===== src/rtl/arb_pkg.sv =====
// rtl/arb_pkg.sv - shared types for the IFU/LSU memory port arbiter
package arb_pkg;

    typedef enum logic [1:0] {
        ST_IDLE,
        ST_HOLD,
        ST_WAIT
    } state_e;

    typedef enum logic {
        OWN_IFU = 1'b0,
        OWN_LSU = 1'b1
    } owner_e;

    typedef struct packed {
        logic [31:0] addr;
        logic        wen;
        logic [31:0] wdata;
        logic [3:0]  wmask;
    } mem_req_t;

endpackage


===== src/rtl/mem_req_mux.sv =====
// rtl/mem_req_mux.sv - selects the slave request fields from IFU or LSU
// IFU fetches are reads, so its write fields are forced to zero.
module mem_req_mux
    import arb_pkg::*;
(
    input  owner_e      sel,
    input  logic [31:0] ifu_addr,
    input  logic [31:0] lsu_addr,
    input  logic        lsu_wen,
    input  logic [31:0] lsu_wdata,
    input  logic [3:0]  lsu_wmask,
    output mem_req_t    req
);

    always_comb begin
        req.addr  = ifu_addr;
        req.wen   = 1'b0;
        req.wdata = '0;
        req.wmask = '0;
        if (sel == OWN_LSU) begin
            req.addr  = lsu_addr;
            req.wen   = lsu_wen;
            req.wdata = lsu_wdata;
            req.wmask = lsu_wmask;
        end
    end

endmodule


===== src/rtl/mem_arbiter.sv =====
// rtl/mem_arbiter.sv - round-robin IFU/LSU arbiter for one memory slave
// Grant locks until the slave accepts; a watchdog answers hung responses.
module mem_arbiter
    import arb_pkg::*;
#(
    parameter int TIMEOUT = 255
) (
    input  logic        clk,
    input  logic        rst,
    input  logic        ifu_req_valid,
    output logic        ifu_req_ready,
    input  logic [31:0] ifu_addr,
    output logic        ifu_resp_valid,
    output logic [31:0] ifu_rdata,
    output logic        ifu_resp_err,
    input  logic        lsu_req_valid,
    output logic        lsu_req_ready,
    input  logic [31:0] lsu_addr,
    input  logic        lsu_wen,
    input  logic [31:0] lsu_wdata,
    input  logic [3:0]  lsu_wmask,
    output logic        lsu_resp_valid,
    output logic [31:0] lsu_rdata,
    output logic        lsu_resp_err,
    output logic        s_req_valid,
    input  logic        s_req_ready,
    output logic [31:0] s_addr,
    output logic        s_wen,
    output logic [31:0] s_wdata,
    output logic [3:0]  s_wmask,
    input  logic        s_resp_valid,
    input  logic [31:0] s_rdata
);

    // A zero TIMEOUT still needs a one-bit counter to keep the types legal.
    localparam int CW = (TIMEOUT > 0) ? $clog2(TIMEOUT + 1) : 1;
    localparam logic [CW-1:0] CNT_LIMIT = CW'(TIMEOUT);
    localparam logic [CW-1:0] CNT_MAX   = '1;

    state_e        state, state_n;
    owner_e        owner, owner_n;
    owner_e        last_grant, last_n;
    owner_e        winner, sel;
    logic [CW-1:0] cnt, cnt_n;
    logic          req_valid;
    logic          resp_fire;
    logic          resp_err;
    logic [31:0]   resp_data;
    mem_req_t      req;

    always_ff @(posedge clk or posedge rst) begin
        if (rst) begin
            state      <= ST_IDLE;
            owner      <= OWN_IFU;
            last_grant <= OWN_LSU;
            cnt        <= '0;
        end else begin
            state      <= state_n;
            owner      <= owner_n;
            last_grant <= last_n;
            cnt        <= cnt_n;
        end
    end

    // On a tie the master that did not win last time gets the port.
    always_comb begin
        winner = OWN_IFU;
        if (ifu_req_valid && lsu_req_valid) begin
            winner = (last_grant == OWN_IFU) ? OWN_LSU : OWN_IFU;
        end else if (lsu_req_valid) begin
            winner = OWN_LSU;
        end
    end

    assign sel = (state == ST_IDLE) ? winner : owner;

    always_comb begin
        state_n   = state;
        owner_n   = owner;
        last_n    = last_grant;
        cnt_n     = cnt;
        req_valid = 1'b0;
        resp_fire = 1'b0;
        resp_err  = 1'b0;
        resp_data = '0;
        case (state)
            ST_IDLE: begin
                req_valid = ifu_req_valid || lsu_req_valid;
                if (req_valid) begin
                    owner_n = winner;
                    if (s_req_ready) begin
                        last_n  = winner;
                        cnt_n   = '0;
                        state_n = ST_WAIT;
                    end else begin
                        state_n = ST_HOLD;
                    end
                end
            end
            ST_HOLD: begin
                req_valid = 1'b1;
                if (s_req_ready) begin
                    last_n  = owner;
                    cnt_n   = '0;
                    state_n = ST_WAIT;
                end
            end
            ST_WAIT: begin
                // A real response beats the watchdog when both land together.
                if (s_resp_valid) begin
                    resp_fire = 1'b1;
                    resp_data = s_rdata;
                    state_n   = ST_IDLE;
                end else if ((TIMEOUT != 0) && (cnt == CNT_LIMIT)) begin
                    resp_fire = 1'b1;
                    resp_err  = 1'b1;
                    state_n   = ST_IDLE;
                end else if (cnt != CNT_MAX) begin
                    cnt_n = cnt + 1'b1;
                end
            end
            default: begin
                state_n = ST_IDLE;
            end
        endcase
    end

    mem_req_mux u_mem_req_mux (
        .sel       (sel),
        .ifu_addr  (ifu_addr),
        .lsu_addr  (lsu_addr),
        .lsu_wen   (lsu_wen),
        .lsu_wdata (lsu_wdata),
        .lsu_wmask (lsu_wmask),
        .req       (req)
    );

    assign s_req_valid   = !rst && req_valid;
    assign ifu_req_ready = !rst && req_valid && s_req_ready && (sel == OWN_IFU);
    assign lsu_req_ready = !rst && req_valid && s_req_ready && (sel == OWN_LSU);
    assign s_addr        = rst ? '0 : req.addr;
    assign s_wen         = !rst && req.wen;
    assign s_wdata       = rst ? '0 : req.wdata;
    assign s_wmask       = rst ? '0 : req.wmask;

    assign ifu_resp_valid = !rst && resp_fire && (owner == OWN_IFU);
    assign lsu_resp_valid = !rst && resp_fire && (owner == OWN_LSU);
    assign ifu_resp_err   = ifu_resp_valid && resp_err;
    assign lsu_resp_err   = lsu_resp_valid && resp_err;
    assign ifu_rdata      = ifu_resp_valid ? resp_data : '0;
    assign lsu_rdata      = lsu_resp_valid ? resp_data : '0;

endmodule

===== config.mk =====
export PLATFORM = ihp-sg13g2
export DESIGN_NAME = mem_arbiter
export DESIGN_NICKNAME = d
export VERILOG_FILES = /design/src/rtl/arb_pkg.sv /design/src/rtl/mem_req_mux.sv /design/src/rtl/mem_arbiter.sv
export SDC_FILE = /design/constraint.sdc
export NUM_CORES = 1
export LEC_CHECK = 0
export ABC_AREA = 0
export BUFFER_PORTS_ARGS = -buffer_cell sg13g2_buf_2
export CELL_PAD_IN_SITES_DETAIL_PLACEMENT = 1
export CELL_PAD_IN_SITES_GLOBAL_PLACEMENT = 1
export CORE_MARGIN = 20
export CORE_UTILIZATION = 23
export DETAILED_ROUTE_END_ITERATION = 10
export GPL_TIMING_DRIVEN = 1
export HOLD_SLACK_MARGIN = 0.08
export PLACE_DENSITY_LB_ADDON = 0.2
export SLEW_MARGIN = 0
export SYNTH_ARGS = -nofsm -noshare
export SYNTH_HDL_FRONTEND = slang
export SYNTH_SLANG_ARGS = --single-unit

===== constraint.sdc =====
create_clock -name clk -period 1.5 [get_ports clk]
set_input_delay 0.225 -clock clk [delete_from_list [all_inputs] [get_ports clk]]
set_output_delay 0.225 -clock clk [all_outputs]
set_load 0.02 [all_outputs]

# --- Word-level counts from Yosys, hierarchy flattened ---
# Cells that the tools add are included.
word_totals:
  regBits: 12
  input_bits: 139
  out_inout_bits: 140
op_classes:
  addsub: 1
  eq_ne: 11
  bitwise: 2
  n_reduce_logical: 20
  n_mux: 34
ops:
  columns: ["operator", "n"]
  rows:
  - ["$mux 32", 6]
  - ["$mux 69", 1]
  - ["$mux 8", 5]
  - ["$pmux 8 s3", 1]
  - ["$mux 1", 12]
  - ["$logic_and 1x1->1", 11]
  - ["$mux 2", 5]
  - ["$ne 2x2->1 const B", 5]
  - ["$add 8x1->8 const B", 1]
  - ["$eq 8x8->1 const B", 1]
  - ["$ne 8x8->1 const B", 1]
  - ["$pmux 2 s3", 1]
  - ["$reduce_and 5->1", 1]
  - ["$mux 4", 1]
  - ["$pmux 1 s2", 2]
  - ["$reduce_and 4->1", 1]
  - ["$ne 3x3->1 const B", 1]
  - ["$reduce_and 3->1", 1]
  - ["$reduce_bool 3->1", 1]
  - ["$eq 2x1->1 const B", 1]
  - ["$eq 2x2->1 const B", 1]
  - ["$logic_not 2->1", 1]
  - ["$ne 2x1->1 const B", 1]
  - ["$not 1->1", 2]
  - ["other kinds (4)", 4]

# --- Longest topological paths before layout ---
# Gate-level depths: netlist of the first run.
depth:
  ltp_word: 7
  ltp_mapped: 8
  depth_no_buf: 4

# --- Cells and area by module ---
# From an unflattened synthesis of the first run, not the netlist that was laid out.
unflattened:
  hier_cells: 311
  hier_area_um2: 3879.1
modules_own_cells:
  columns: ["mod", "cells_per_inst", "area_per_inst_um2", "n_inst"]
  rows:
  - ["mem_arbiter", 234, 2683.5, 1]
  - ["mem_req_mux", 77, 1195.7, 1]

# --- Worst setup path after synthesis of the first run ---
# OpenSTA, ideal clock, no wires.
synth_path:
  path_kind: "input-to-output"
  start: "input rst"
  end: "output lsu_rdata[22]"
  n_path_buf: 2
  setup_slack_ps: 52
  cell_stages: 6
  t_arrival_ps: 1223
  path_cell_list: "buf_4 inv_1 nand2_1 nor3_2 buf_1 and3_1"
synth_between:
  elab_chain_cells: 4
synth_lines:
  columns: ["element", "line", "rtl"]
  rows:
  - ["start: declaration", "mem_arbiter.sv:9", "input logic rst,"]
  - ["$logic_not 1->1", "mem_arbiter.sv:147", "assign lsu_resp_valid = !rst && resp_fire && (owner == OWN_LSU);"]
  - ["$logic_and 1x1->1 (2 in series)", "mem_arbiter.sv:147", null]
  - ["net lsu_resp_valid", "mem_arbiter.sv:22", "output logic lsu_resp_valid,"]
  - ["$mux 32", "mem_arbiter.sv:151", "assign lsu_rdata = lsu_resp_valid ? resp_data : '0;"]
  - ["end: declaration", "mem_arbiter.sv:23", "output logic [31:0] lsu_rdata,"]
# The timed path passes the listed nets, and every way through them passes these cells.

# --- Worst setup path after layout of the first run ---
layout_path:
  start: "register cnt[2]"
  end: "output lsu_rdata[31]"
layout_between:
  elab_chain_cells: 7
layout_lines:
  columns: ["element", "line", "rtl"]
  rows:
  - ["start: declaration", "mem_arbiter.sv:44", "logic [CW-1:0] cnt, cnt_n;"]
  - ["start signal: assignment", "mem_arbiter.sv:61", "cnt <= cnt_n;"]
  - ["$eq 8x8->1", "mem_arbiter.sv:114", "end else if ((TIMEOUT != 0) && (cnt == CNT_LIMIT)) begin"]
  - ["$mux 1", "mem_arbiter.sv:114", null]
  - ["$mux 1", "mem_arbiter.sv:110", "if (s_resp_valid) begin"]
  - ["$mux 1", "mem_arbiter.sv:86", "case (state)"]
  - ["$logic_and 1x1->1 (2 in series)", "mem_arbiter.sv:147", null]
  - ["$mux 32", "mem_arbiter.sv:151", null]
# Every way passes these cells.

==> results of run 1 <==
==> worst max-delay path by stage <==
stage,startpoint,end,slack (ns),cells past startpoint
final,cnt[2],lsu_rdata[31],-0.01,8
after CTS,cnt[4],ifu_rdata[11],-0.0003,7
after global placement,state[1],s_addr[31],0.12,6
after detailed placement,cnt[5],ifu_rdata[9],0.08,7
after floorplan,rst,lsu_rdata[22],0.05,6
after global routing,cnt[2],ifu_rdata[3],-0.1,7
==> layout by cell type, fill, tap and decap left out, drive strengths merged, types with 7 or more instances in the layout <==
cell and instances:
a21oi 42, and2 40, and3 66, buf 368, dfrbpq 12, inv 8
nand2 7, nand3 36, nor3 7, o21ai 37
==> worst register-to-register path, delay by kind of cell (launching register included) <==
family | cells | stage delay (ns)
flip-flops | 1 | 0.24
AO/OA/AOI/OAI | 3 | 0.35
buffers and inverters | 2 | 0.31
AND/OR/NAND/NOR | 1 | 0.13
==> power groups by stage <==
| stage | registers [mW] | logic [mW] | clock network [mW] |
|---|---|---|---|
| floorplan | 0.532 | 0.702 | 0 |
| global placement | 0.536 | 1.19 | 0 |
| detailed placement | 0.537 | 1.22 | 0 |
| CTS | 0.534 | 1.26 | 0.146 |
| global route | 0.537 | 1.44 | 0.158 |
| finish | 0.533 | 1.33 | 0.144 |
==> metal layers <==
layer	vias to the layer above	track usage [%]	share of wire (%)
Metal5	-	0	0
Metal4	0	0	2.2
Metal3	43	15.0	45
Metal2	1637	21.8	52
Metal1	1828	-	-
==> repair_timing <==
item / in CTS / in global routing
endpoints found under the hold margin: 0 / 0
setup endpoints to repair: 112 / 122
setup buffers: 7 / 9
gates resized for setup: 49 / 71
pin swaps: 20 / 53
==> kinds of logic (layout without fill, tap and decap cells) <==
family	Yosys count	after routing
buffers and inverters	46	376
AOI/OAI and AO/OA	84	84
muxes	2	2
DFF	12	12
and+or+nand+nor	181	181
==> flip-flops by register name, indices dropped and copies added (netlist names) <==
name / count
state: 2
cnt: 8
owner: 1
last_grant: 1
==> through the flow <==
step	setup slack [ns]	std cells
after floorplan	0.0525	325
after global placement	0.121	637
after detailed placement	0.0798	637
after CTS	-0.000256	647
after global routing	-0.0990	655
final	-0.0121	655
==> layout make-up <==
cell class	instances	area, um^2
inverter	8	43.5
timing repair buffer	365	4330
fill	1205	8090
clock buffer	3	43.5
multi-input combinational	267	2760
sequential	12	599
==> flow_summary.toml, run 1 <==
[timing]
layout_setup_ws_ns = -0.0121
finalSetupViolations = 2
timing.setup.tns_ns = -0.0170
max_fanout_violation_count = 0
timing.final.crit_period_ns = 1.51
rsz_0062_raised_after_global_routing = "yes"
timing.final.crit_share_pct = 101
headroom_to_the_max_slew_limit_pct = 91.8
finClkSkew_ns = 0.00110
worstMarginPinSlew_ns = 0.205
max_freq_mhz = 661
final_slew_violations = 0
worst_hold_slack_ns = 0.189
report.final.hold_viol_count = 0

[routing]
routed-wl-metal3_um = 9660
drt_iter0_markers = 187
num_vias = 3508
avgRoutedWirePerCell_um = 32.5
drt-vias-per-instance = 5.36
wl_um = 21300
total_drc_errors_in_the_routed_layout = 0
wl_metal4_um = 460
metal2Wirelength_um = 11200
drt_first_pass_iters = 4
ant_nets = 0

[min_path]
min_path_cells = 2
timing.hold.worst_endpoint = "state[0]"
timing.hold.worst.start = "s_req_ready"
worst_hold_path_type = "in -> reg"

[yosys]
synth_cell_types = 29
synthTopCellsByArea = "sg13g2_and3_1 22%, sg13g2_dfrbpq_1 16%, sg13g2_a21oi_1 9.9%"
yosysWarningCount = 1
synth_simple_gate_area_share_pct = 51.3
postSynthNetCount = 464
ys_seq_area_share_pct = 15.7
synth_cells = 325
average_cell_area_after_synthesis_um2 = 11.6
mappedNetlistArea_um2 = 3760
count_leader_synth = "sg13g2_and3_1"
synthesis_stage_register_bit_count = 12
synth_compound_area_share_pct = 20.8
most_area_hungry_cell_type_in_the_yosys_netlist = "sg13g2_and3_1"
largest_family_of_logic_cells_by_synthesized_area = "simple AND/OR/NAND/NOR gates"
synth.top_cells.by_count = "66 x sg13g2_and3_1, 41 x sg13g2_a21oi_1, 40 x sg13g2_and2_1"
yosys-mux-area-fraction_pct = 0.966
xor_and_xnor_fraction_of_the_mapped_netlist_area_pct = 0
ys_dominant_reg_cell = "sg13g2_dfrbpq_1"
synth_largest_type_area_fraction_pct = 22.3

[pwr]
vdd_drop_max_uv = 2560
clkPwrFrac_pct = 7.2
p_per_area_nw_per_um2 = 258
share_comb_of_total_power_pct = 66.2
share_seq_of_total_power_pct = 26.6
total_power_mw = 2.00
cellInternalPower_mw = 1.17
power_switching_mw = 0.838
power.switching_fraction_pct = 41.8
cellLeakagePower_nw = 521

[die]
initial_utilization_pct = 23.7
die_h_um = 168
fp-row-count = 33
tap_cells = 0
fp.coreArea_um2 = 15900
die_area_um2 = 28200
top_level_ports = 279
fp.dieW_um = 168

[global_route]
vias_in_the_first_global_route = 3670
grt_start_max_net_pins = 9
global_route.usage.total_pct = 8.99
global_route.overflow_total = 0
initial_antenna_violation_count = 0
global_route_wire_length_before_repair_um = 28300

[critical_path]
worstSetupEndpointType = "output port"
slowest_delay_ns = 0.20
list_of_cells_traversed_by_the_critical_path = "and4_1 -> a21oi_2 -> buf_2 -> nor3_2 -> buf_8 -> buf_2 -> and3_1 -> buf_8"
r2r_cells = 6
worst-path-max-fanout = 8
r2r_slack_ns = 0.36
startpoint_type = "register"
timing.critical_path.arrival_ns = 1.29
critical_path_buf_inv_count = 4
worst_r2r_startpoint = "state[1]"
cpMaxStageDelayCell = "sg13g2_dfrbpq_2"
cpLargestDelayFamily = "simple AND/OR/NAND/NOR gates"
crit-reg2reg-capture = "cnt[3]"
critical_path_required_ns = 1.27
worstSetupPathType = "reg -> out"

[clock_tree]
cts-root-buf = "sg13g2_buf_4"
numCtsBuffers = 3
clk_latency_ns = 0.17
clockBufferDepth = 2
cts.htree.levels = 1
cts_sinks = 12
clock_pin_slew_worst_setup_and_hold_paths_ns = 0.05
clock_tree_from_tritoncts = "built"
postCtsHoldBufs = 0

[place]
port_buffers = 278
dp.final_hpwl_um = 17300
postPlaceCellArea_um2 = 6490
gp_routability_congestion = 0.656

[finish]
nNetsFinal = 796
final_util_pct = 49.0
layout.cell_area.non_filler_um2 = 7780
count_of_antenna_diodes_in_the_layout = 0
post_route_cells_drive_above_1_share_pct = 51.9
areaGrowthSynthToFinish_pct = 107

[outcome]
failing_checks = "negative setup slack"
status = "finished, violations left"

[flow_run]
max-cap-violations = 0
No activity file was read; power rests on OpenSTA's default activity.
==> run 2: changes to the inputs <==
- clock period: 1.5 -> 1.7 ns (I/O delays scaled with it)
==> flow_summary.toml, run 2 (synthesized netlist as in run 1, its figures left out) <==
[finish]
largest_register = "cnt"
count_of_antenna_diodes_in_the_layout = 0
layout.cells.most_common = "sg13g2_buf_2"
final-seq-area_um2 = 593
multiInputGateArea_um2 = 2760
top_regs = "cnt: 8 flops, state: 2 flops"
largest_register_ff_count = 8
nNetsFinal = 773
areaGrowthSynthToFinish_pct = 74.5
final_util_pct = 41.3
layout_common_cells = "299 x sg13g2_buf_2, 66 x sg13g2_and3_1, 40 x sg13g2_and2_1, 40 x sg13g2_a21oi_1"
post_route_cells_drive_above_1_share_pct = 50.5
instances_no_fill = 632
fill_cells = 1303

[die]
fp-row-count = 33
initial_utilization_pct = 23.7
die_area_um2 = 28200
tap_cells = 0
top_level_ports = 279
fp.coreArea_um2 = 15900
die_h_um = 168
fp.dieW_um = 168

[place]
dp.final_hpwl_um = 17200
gp_routability_congestion = 0.667
port_buffers = 278
placed_cells = 627

[timing]
final_slew_violations = 0
max_fanout_violation_count = 0
finalSetupViolations = 0
worstMarginPinSlew_ns = 0.274
timing.setup.tns_ns = 0
report.final.hold_viol_count = 0
timing.final.crit_period_ns = 1.60
finClkSkew_ns = 0.00406
headroom_to_the_max_slew_limit_pct = 89.1
timing.final.crit_share_pct = 94.2
max_freq_mhz = 624

[clock_tree]
clk_latency_ns = 0.17
cts-root-buf = "sg13g2_buf_4"
cts_sinks = 12
clock_pin_slew_worst_setup_and_hold_paths_ns = 0.05
cts.htree.levels = 1
clockBufferDepth = 2
clock_tree_from_tritoncts = "built"
numCtsBuffers = 3

[critical_path]
cp-startpoint = "state[1]"
timing.critical_path.arrival_ns = 1.35
r2r_cells = 6
crit-reg2reg-capture = "cnt[2]"
worst_r2r_startpoint = "state[1]"
startpoint_type = "register"
worst-path-max-fanout = 8
worstSetupPathType = "reg -> out"
critPathCapture = "s_addr[18]"
worstSetupEndpointType = "output port"
critical_path_required_ns = 1.44
r2r_slack_ns = 0.43

[routing]
num_vias = 3438
metal2Wirelength_um = 9700
routed-wl-metal3_um = 9810
drt_first_pass_iters = 4
drt-vias-per-instance = 5.44
drt_iter0_markers = 169
wl_metal4_um = 174
total_drc_errors_in_the_routed_layout = 0
ant_nets = 0
avgRoutedWirePerCell_um = 31.1
wl_um = 19700

[global_route]
initial_antenna_violation_count = 0
global_route.usage.total_pct = 8.77
global_route.overflow_total = 0
vias_in_the_first_global_route = 3557
global_route_wire_length_before_repair_um = 27500
grt_start_max_net_pins = 9

[pwr]
p_per_area_nw_per_um2 = 263
cellLeakagePower_nw = 551
vdd_drop_max_uv = 2650

[min_path]
worst_hold_path_type = "in -> reg"

[outcome]
status = "finished, final reports clean"

[flow_run]
max-cap-violations = 0
-- run 2: what timing repair did --
item / in CTS / in global routing
setup buffers: 0 / 2
endpoints found under the setup margin: 7 / 90
gates resized for setup: 1 / 17
hold buffers: 0 / 0
-- run 2: metrics by stage --
step                      hold slack (ns)  instance area [um^2]  setup WS [ns]  power (mW)
final                               0.208                  6560         0.0985        1.72
after global routing                0.203                  6560        -0.0145        1.84
after CTS                           0.206                  6500        0.00730        1.71
after detailed placement            0.310                  6460          0.187        1.58
after global placement              0.312                  6450          0.256        1.55
after floorplan                     0.279                  3760          0.192        1.09
-- run 2: layer usage --
layer	GRT usage (%)	vias to the layer above	part of all wire [%]
Metal3	15.0	29	50
Metal1	-	1782	-
Metal2	20.8	1627	49
Metal5	0	-	0
Metal4	0	0	0.88
-- run 2: area by class of cell --
type                    instances  area share, %
clock buffers                   3          0.664
repair buffers                342           47.5
multi-input cells             267           42.1
inverters                       8          0.664
flip-flops and latches         12           9.05
-- run 2: worst min-delay path by stage --
stage                 from    endpoint  slack [ns]  depth (start not counted)
6_report       s_req_ready    state[0]        0.21                          2
5_1_grt        s_req_ready    state[0]        0.20                          2
4_1_cts        s_req_ready    state[0]        0.21                          2
3_5_place_dp    last_grant  last_grant        0.31                          1
3_3_place_gp    last_grant  last_grant        0.31                          1
2_1_floorplan       cnt[7]      cnt[7]        0.28                          2
-- run 2: power breakdown --
group	internal [mW]	total [mW]	switching (mW)
registers	0.445	0.484	0.0395
clock network	0.0650	0.128	0.0623
logic	0.486	1.11	0.625
-- run 2: critical path: stages, from the launching register on --
cell	delay, ns
sg13g2_dfrbpq_1	0.25
sg13g2_nor2_2	0.11
sg13g2_and3_1	0.26
sg13g2_buf_2	0.17
sg13g2_buf_8	0.10
sg13g2_o21ai_1	0.06
sg13g2_a21oi_1	0.09
sg13g2_buf_2	0.13
==> run 3: changes to the inputs <==
- ABC_AREA: 0 -> 1
- CORE_UTILIZATION: 23 -> 21
==> flow_summary.toml, run 3 <==
[critical_path]
critical_path_required_ns = 1.44
worstSetupEndpointType = "output port"
r2r_slack_ns = 0.41
worstSetupPathType = "reg -> out"
worst-path-max-fanout = 7
startpoint_type = "register"
timing.critical_path.arrival_ns = 1.38

[timing]
final_slew_violations = 0
finClkSkew_ns = 0.00180
finalSetupViolations = 0
layout_setup_ws_ns = 0.0602
report.final.hold_viol_count = 0
headroom_to_the_max_slew_limit_pct = 90.6
timing.final.crit_share_pct = 96.5
worstMarginPinSlew_ns = 0.236
max_fanout_violation_count = 0
max_freq_mhz = 610
timing.final.crit_period_ns = 1.64
rsz_0062_raised_after_global_routing = "yes"

[die]
fp.coreArea_um2 = 15300
fp-row-count = 32
die_h_um = 167
tap_cells = 0
top_level_ports = 279
fp.dieW_um = 167
die_area_um2 = 27900
initial_utilization_pct = 22.1

[finish]
areaGrowthSynthToFinish_pct = 98.9
largest_register = "cnt"
post_route_cells_drive_above_1_share_pct = 51.6
largest_register_ff_count = 8
count_of_antenna_diodes_in_the_layout = 0
layout_common_cells = "275 x sg13g2_buf_2, 56 x sg13g2_nand2_1, 50 x sg13g2_inv_1, 42 x sg13g2_nor2_1, 39 x sg13g2_nor2b_1"
fill_cells = 1283
multiInputGateArea_um2 = 2410
final_util_pct = 44.1
nNetsFinal = 819
layout.cells.most_common = "sg13g2_buf_2"
final-seq-area_um2 = 593
top_regs = "cnt: 8 flops, state: 2 flops"

[pwr]
cellInternalPower_mw = 1.22
share_comb_of_total_power_pct = 73.2
vdd_drop_max_uv = 5630
power.switching_fraction_pct = 48.4
share_seq_of_total_power_pct = 21.4
p_per_area_nw_per_um2 = 350
power_switching_mw = 1.15
clkPwrFrac_pct = 5.4
cellLeakagePower_nw = 507

[clock_tree]
cts.htree.levels = 1
clk_latency_ns = 0.18
cts_sinks = 12
numCtsBuffers = 3
clock_pin_slew_worst_setup_and_hold_paths_ns = 0.04
cts-root-buf = "sg13g2_buf_4"
clockBufferDepth = 2
clock_tree_from_tritoncts = "built"
postCtsHoldBufs = 0

[routing]
total_drc_errors_in_the_routed_layout = 0
avgRoutedWirePerCell_um = 27.9
num_vias = 3240
wl_um = 18900
drt_first_pass_iters = 4
drt-vias-per-instance = 4.78
ant_nets = 0
drt_iter0_markers = 128

[yosys]
yosysWarningCount = 1
synthesis_stage_register_bit_count = 12
ys_dominant_reg_cell = "sg13g2_dfrbpq_1"
synth_cell_types = 19
mappedNetlistArea_um2 = 3390
ys_seq_area_share_pct = 17.3
count_leader_synth = "sg13g2_nor2_1"
synth_cells = 365
average_cell_area_after_synthesis_um2 = 9.30
most_area_hungry_cell_type_in_the_yosys_netlist = "sg13g2_dfrbpq_1"
postSynthNetCount = 504
synthTopCellsByArea = "sg13g2_dfrbpq_1 17%, sg13g2_nor2_1 17%, sg13g2_nand2_1 12%"
synth.top_cells.by_count = "80 x sg13g2_nor2_1, 56 x sg13g2_nand2_1, 51 x sg13g2_inv_1"
synth_largest_type_area_fraction_pct = 17.3

[global_route]
vias_in_the_first_global_route = 3415
global_route.usage.total_pct = 8.42
global_route_wire_length_before_repair_um = 26100
initial_antenna_violation_count = 0
global_route.overflow_total = 0
grt_start_max_net_pins = 9

[place]
gp_routability_congestion = 0.631
port_buffers = 278
dp.final_hpwl_um = 16800
place_ws_ns = 0.0926

[flow_run]
max-cap-violations = 0

[min_path]
worst_hold_path_type = "in -> reg"

[outcome]
status = "finished, final reports clean"
## run 3: critical path: stages (launching register included)
cell	delay, ns
sg13g2_dfrbpq_2	0.21
sg13g2_nand3_1	0.12
sg13g2_nor3_2	0.13
sg13g2_nand4_1	0.15
sg13g2_nand2_1	0.09
sg13g2_nand3_1	0.12
sg13g2_buf_8	0.14
sg13g2_buf_16	0.09
sg13g2_nor2b_1	0.05
sg13g2_buf_2	0.11
## run 3: worst paths after layout
| check | to | from | depth (start not counted) |
|---|---|---|---|
| worst min register to register | cnt[2] | cnt[2] | 2 |
| min in group asynchronous | cnt[2] | rst | 3 |
| max in group asynchronous | cnt[5] | rst | 4 |
| worst min-delay path | state[0] | s_req_ready | 4 |
| worst max-delay path | ifu_resp_err | cnt[0] | 9 |
| worst max register to register | cnt[0] | state[1] | 8 |
## run 3: cells by family (layout without fill, tap and decap cells)
kind of cell | count (synthesis) | in the layout | share of synthesized area [%]
DFF | 12 | 12 | 17.3
and+or+nand+nor | 203 | 203 | 47.5
buffers and inverters | 78 | 391 | 15.8
AOI/OAI and AO/OA | 72 | 72 | 19.3
## run 3: final cells by class
type	count	share of cell area, %
sequential	12	8.79
timing repair buffer	337	50.8
inverter	51	4.14
multi-input combinational	275	35.7
clock buffer	3	0.645
## run 3: routing by layer
| metal | GRT usage [%] | wire length, um |
|---|---|---|
| Metal5 | 0 | 0 |
| Metal4 | 0.463 | 437 |
| Metal3 | 12.4 | 7760 |
| Metal2 | 22.1 | 10700 |
## run 3: metrics by stage
step	TNS [ns]	hold WS, ns	area (um^2)	cells	total power, mW
after floorplan	0	0.272	3390	365	1.41
after global placement	0	0.293	6050	667	2.04
after detailed placement	0	0.299	6050	667	2.08
after CTS	0	0.296	6110	671	2.22
after global routing	-2.22	0.303	6750	678	2.55
final	0	0.298	6750	678	2.37
## run 3: what timing repair did
item                                    in CTS  in global routing
setup buffers                                1                  8
pin swaps                                    2                  4
endpoints found under the setup margin      46                119
gates resized for setup                      7                 90
## run 3: power by group through the flow
stage | registers (mW) | clock network [mW] | logic, mW
6_report | 0.506 | 0.128 | 1.73
3_3_place_gp | 0.507 | 0 | 1.53
5_1_grt | 0.509 | 0.146 | 1.89
2_1_floorplan | 0.499 | 0 | 0.906
4_1_cts | 0.502 | 0.135 | 1.59
3_5_place_dp | 0.508 | 0 | 1.57
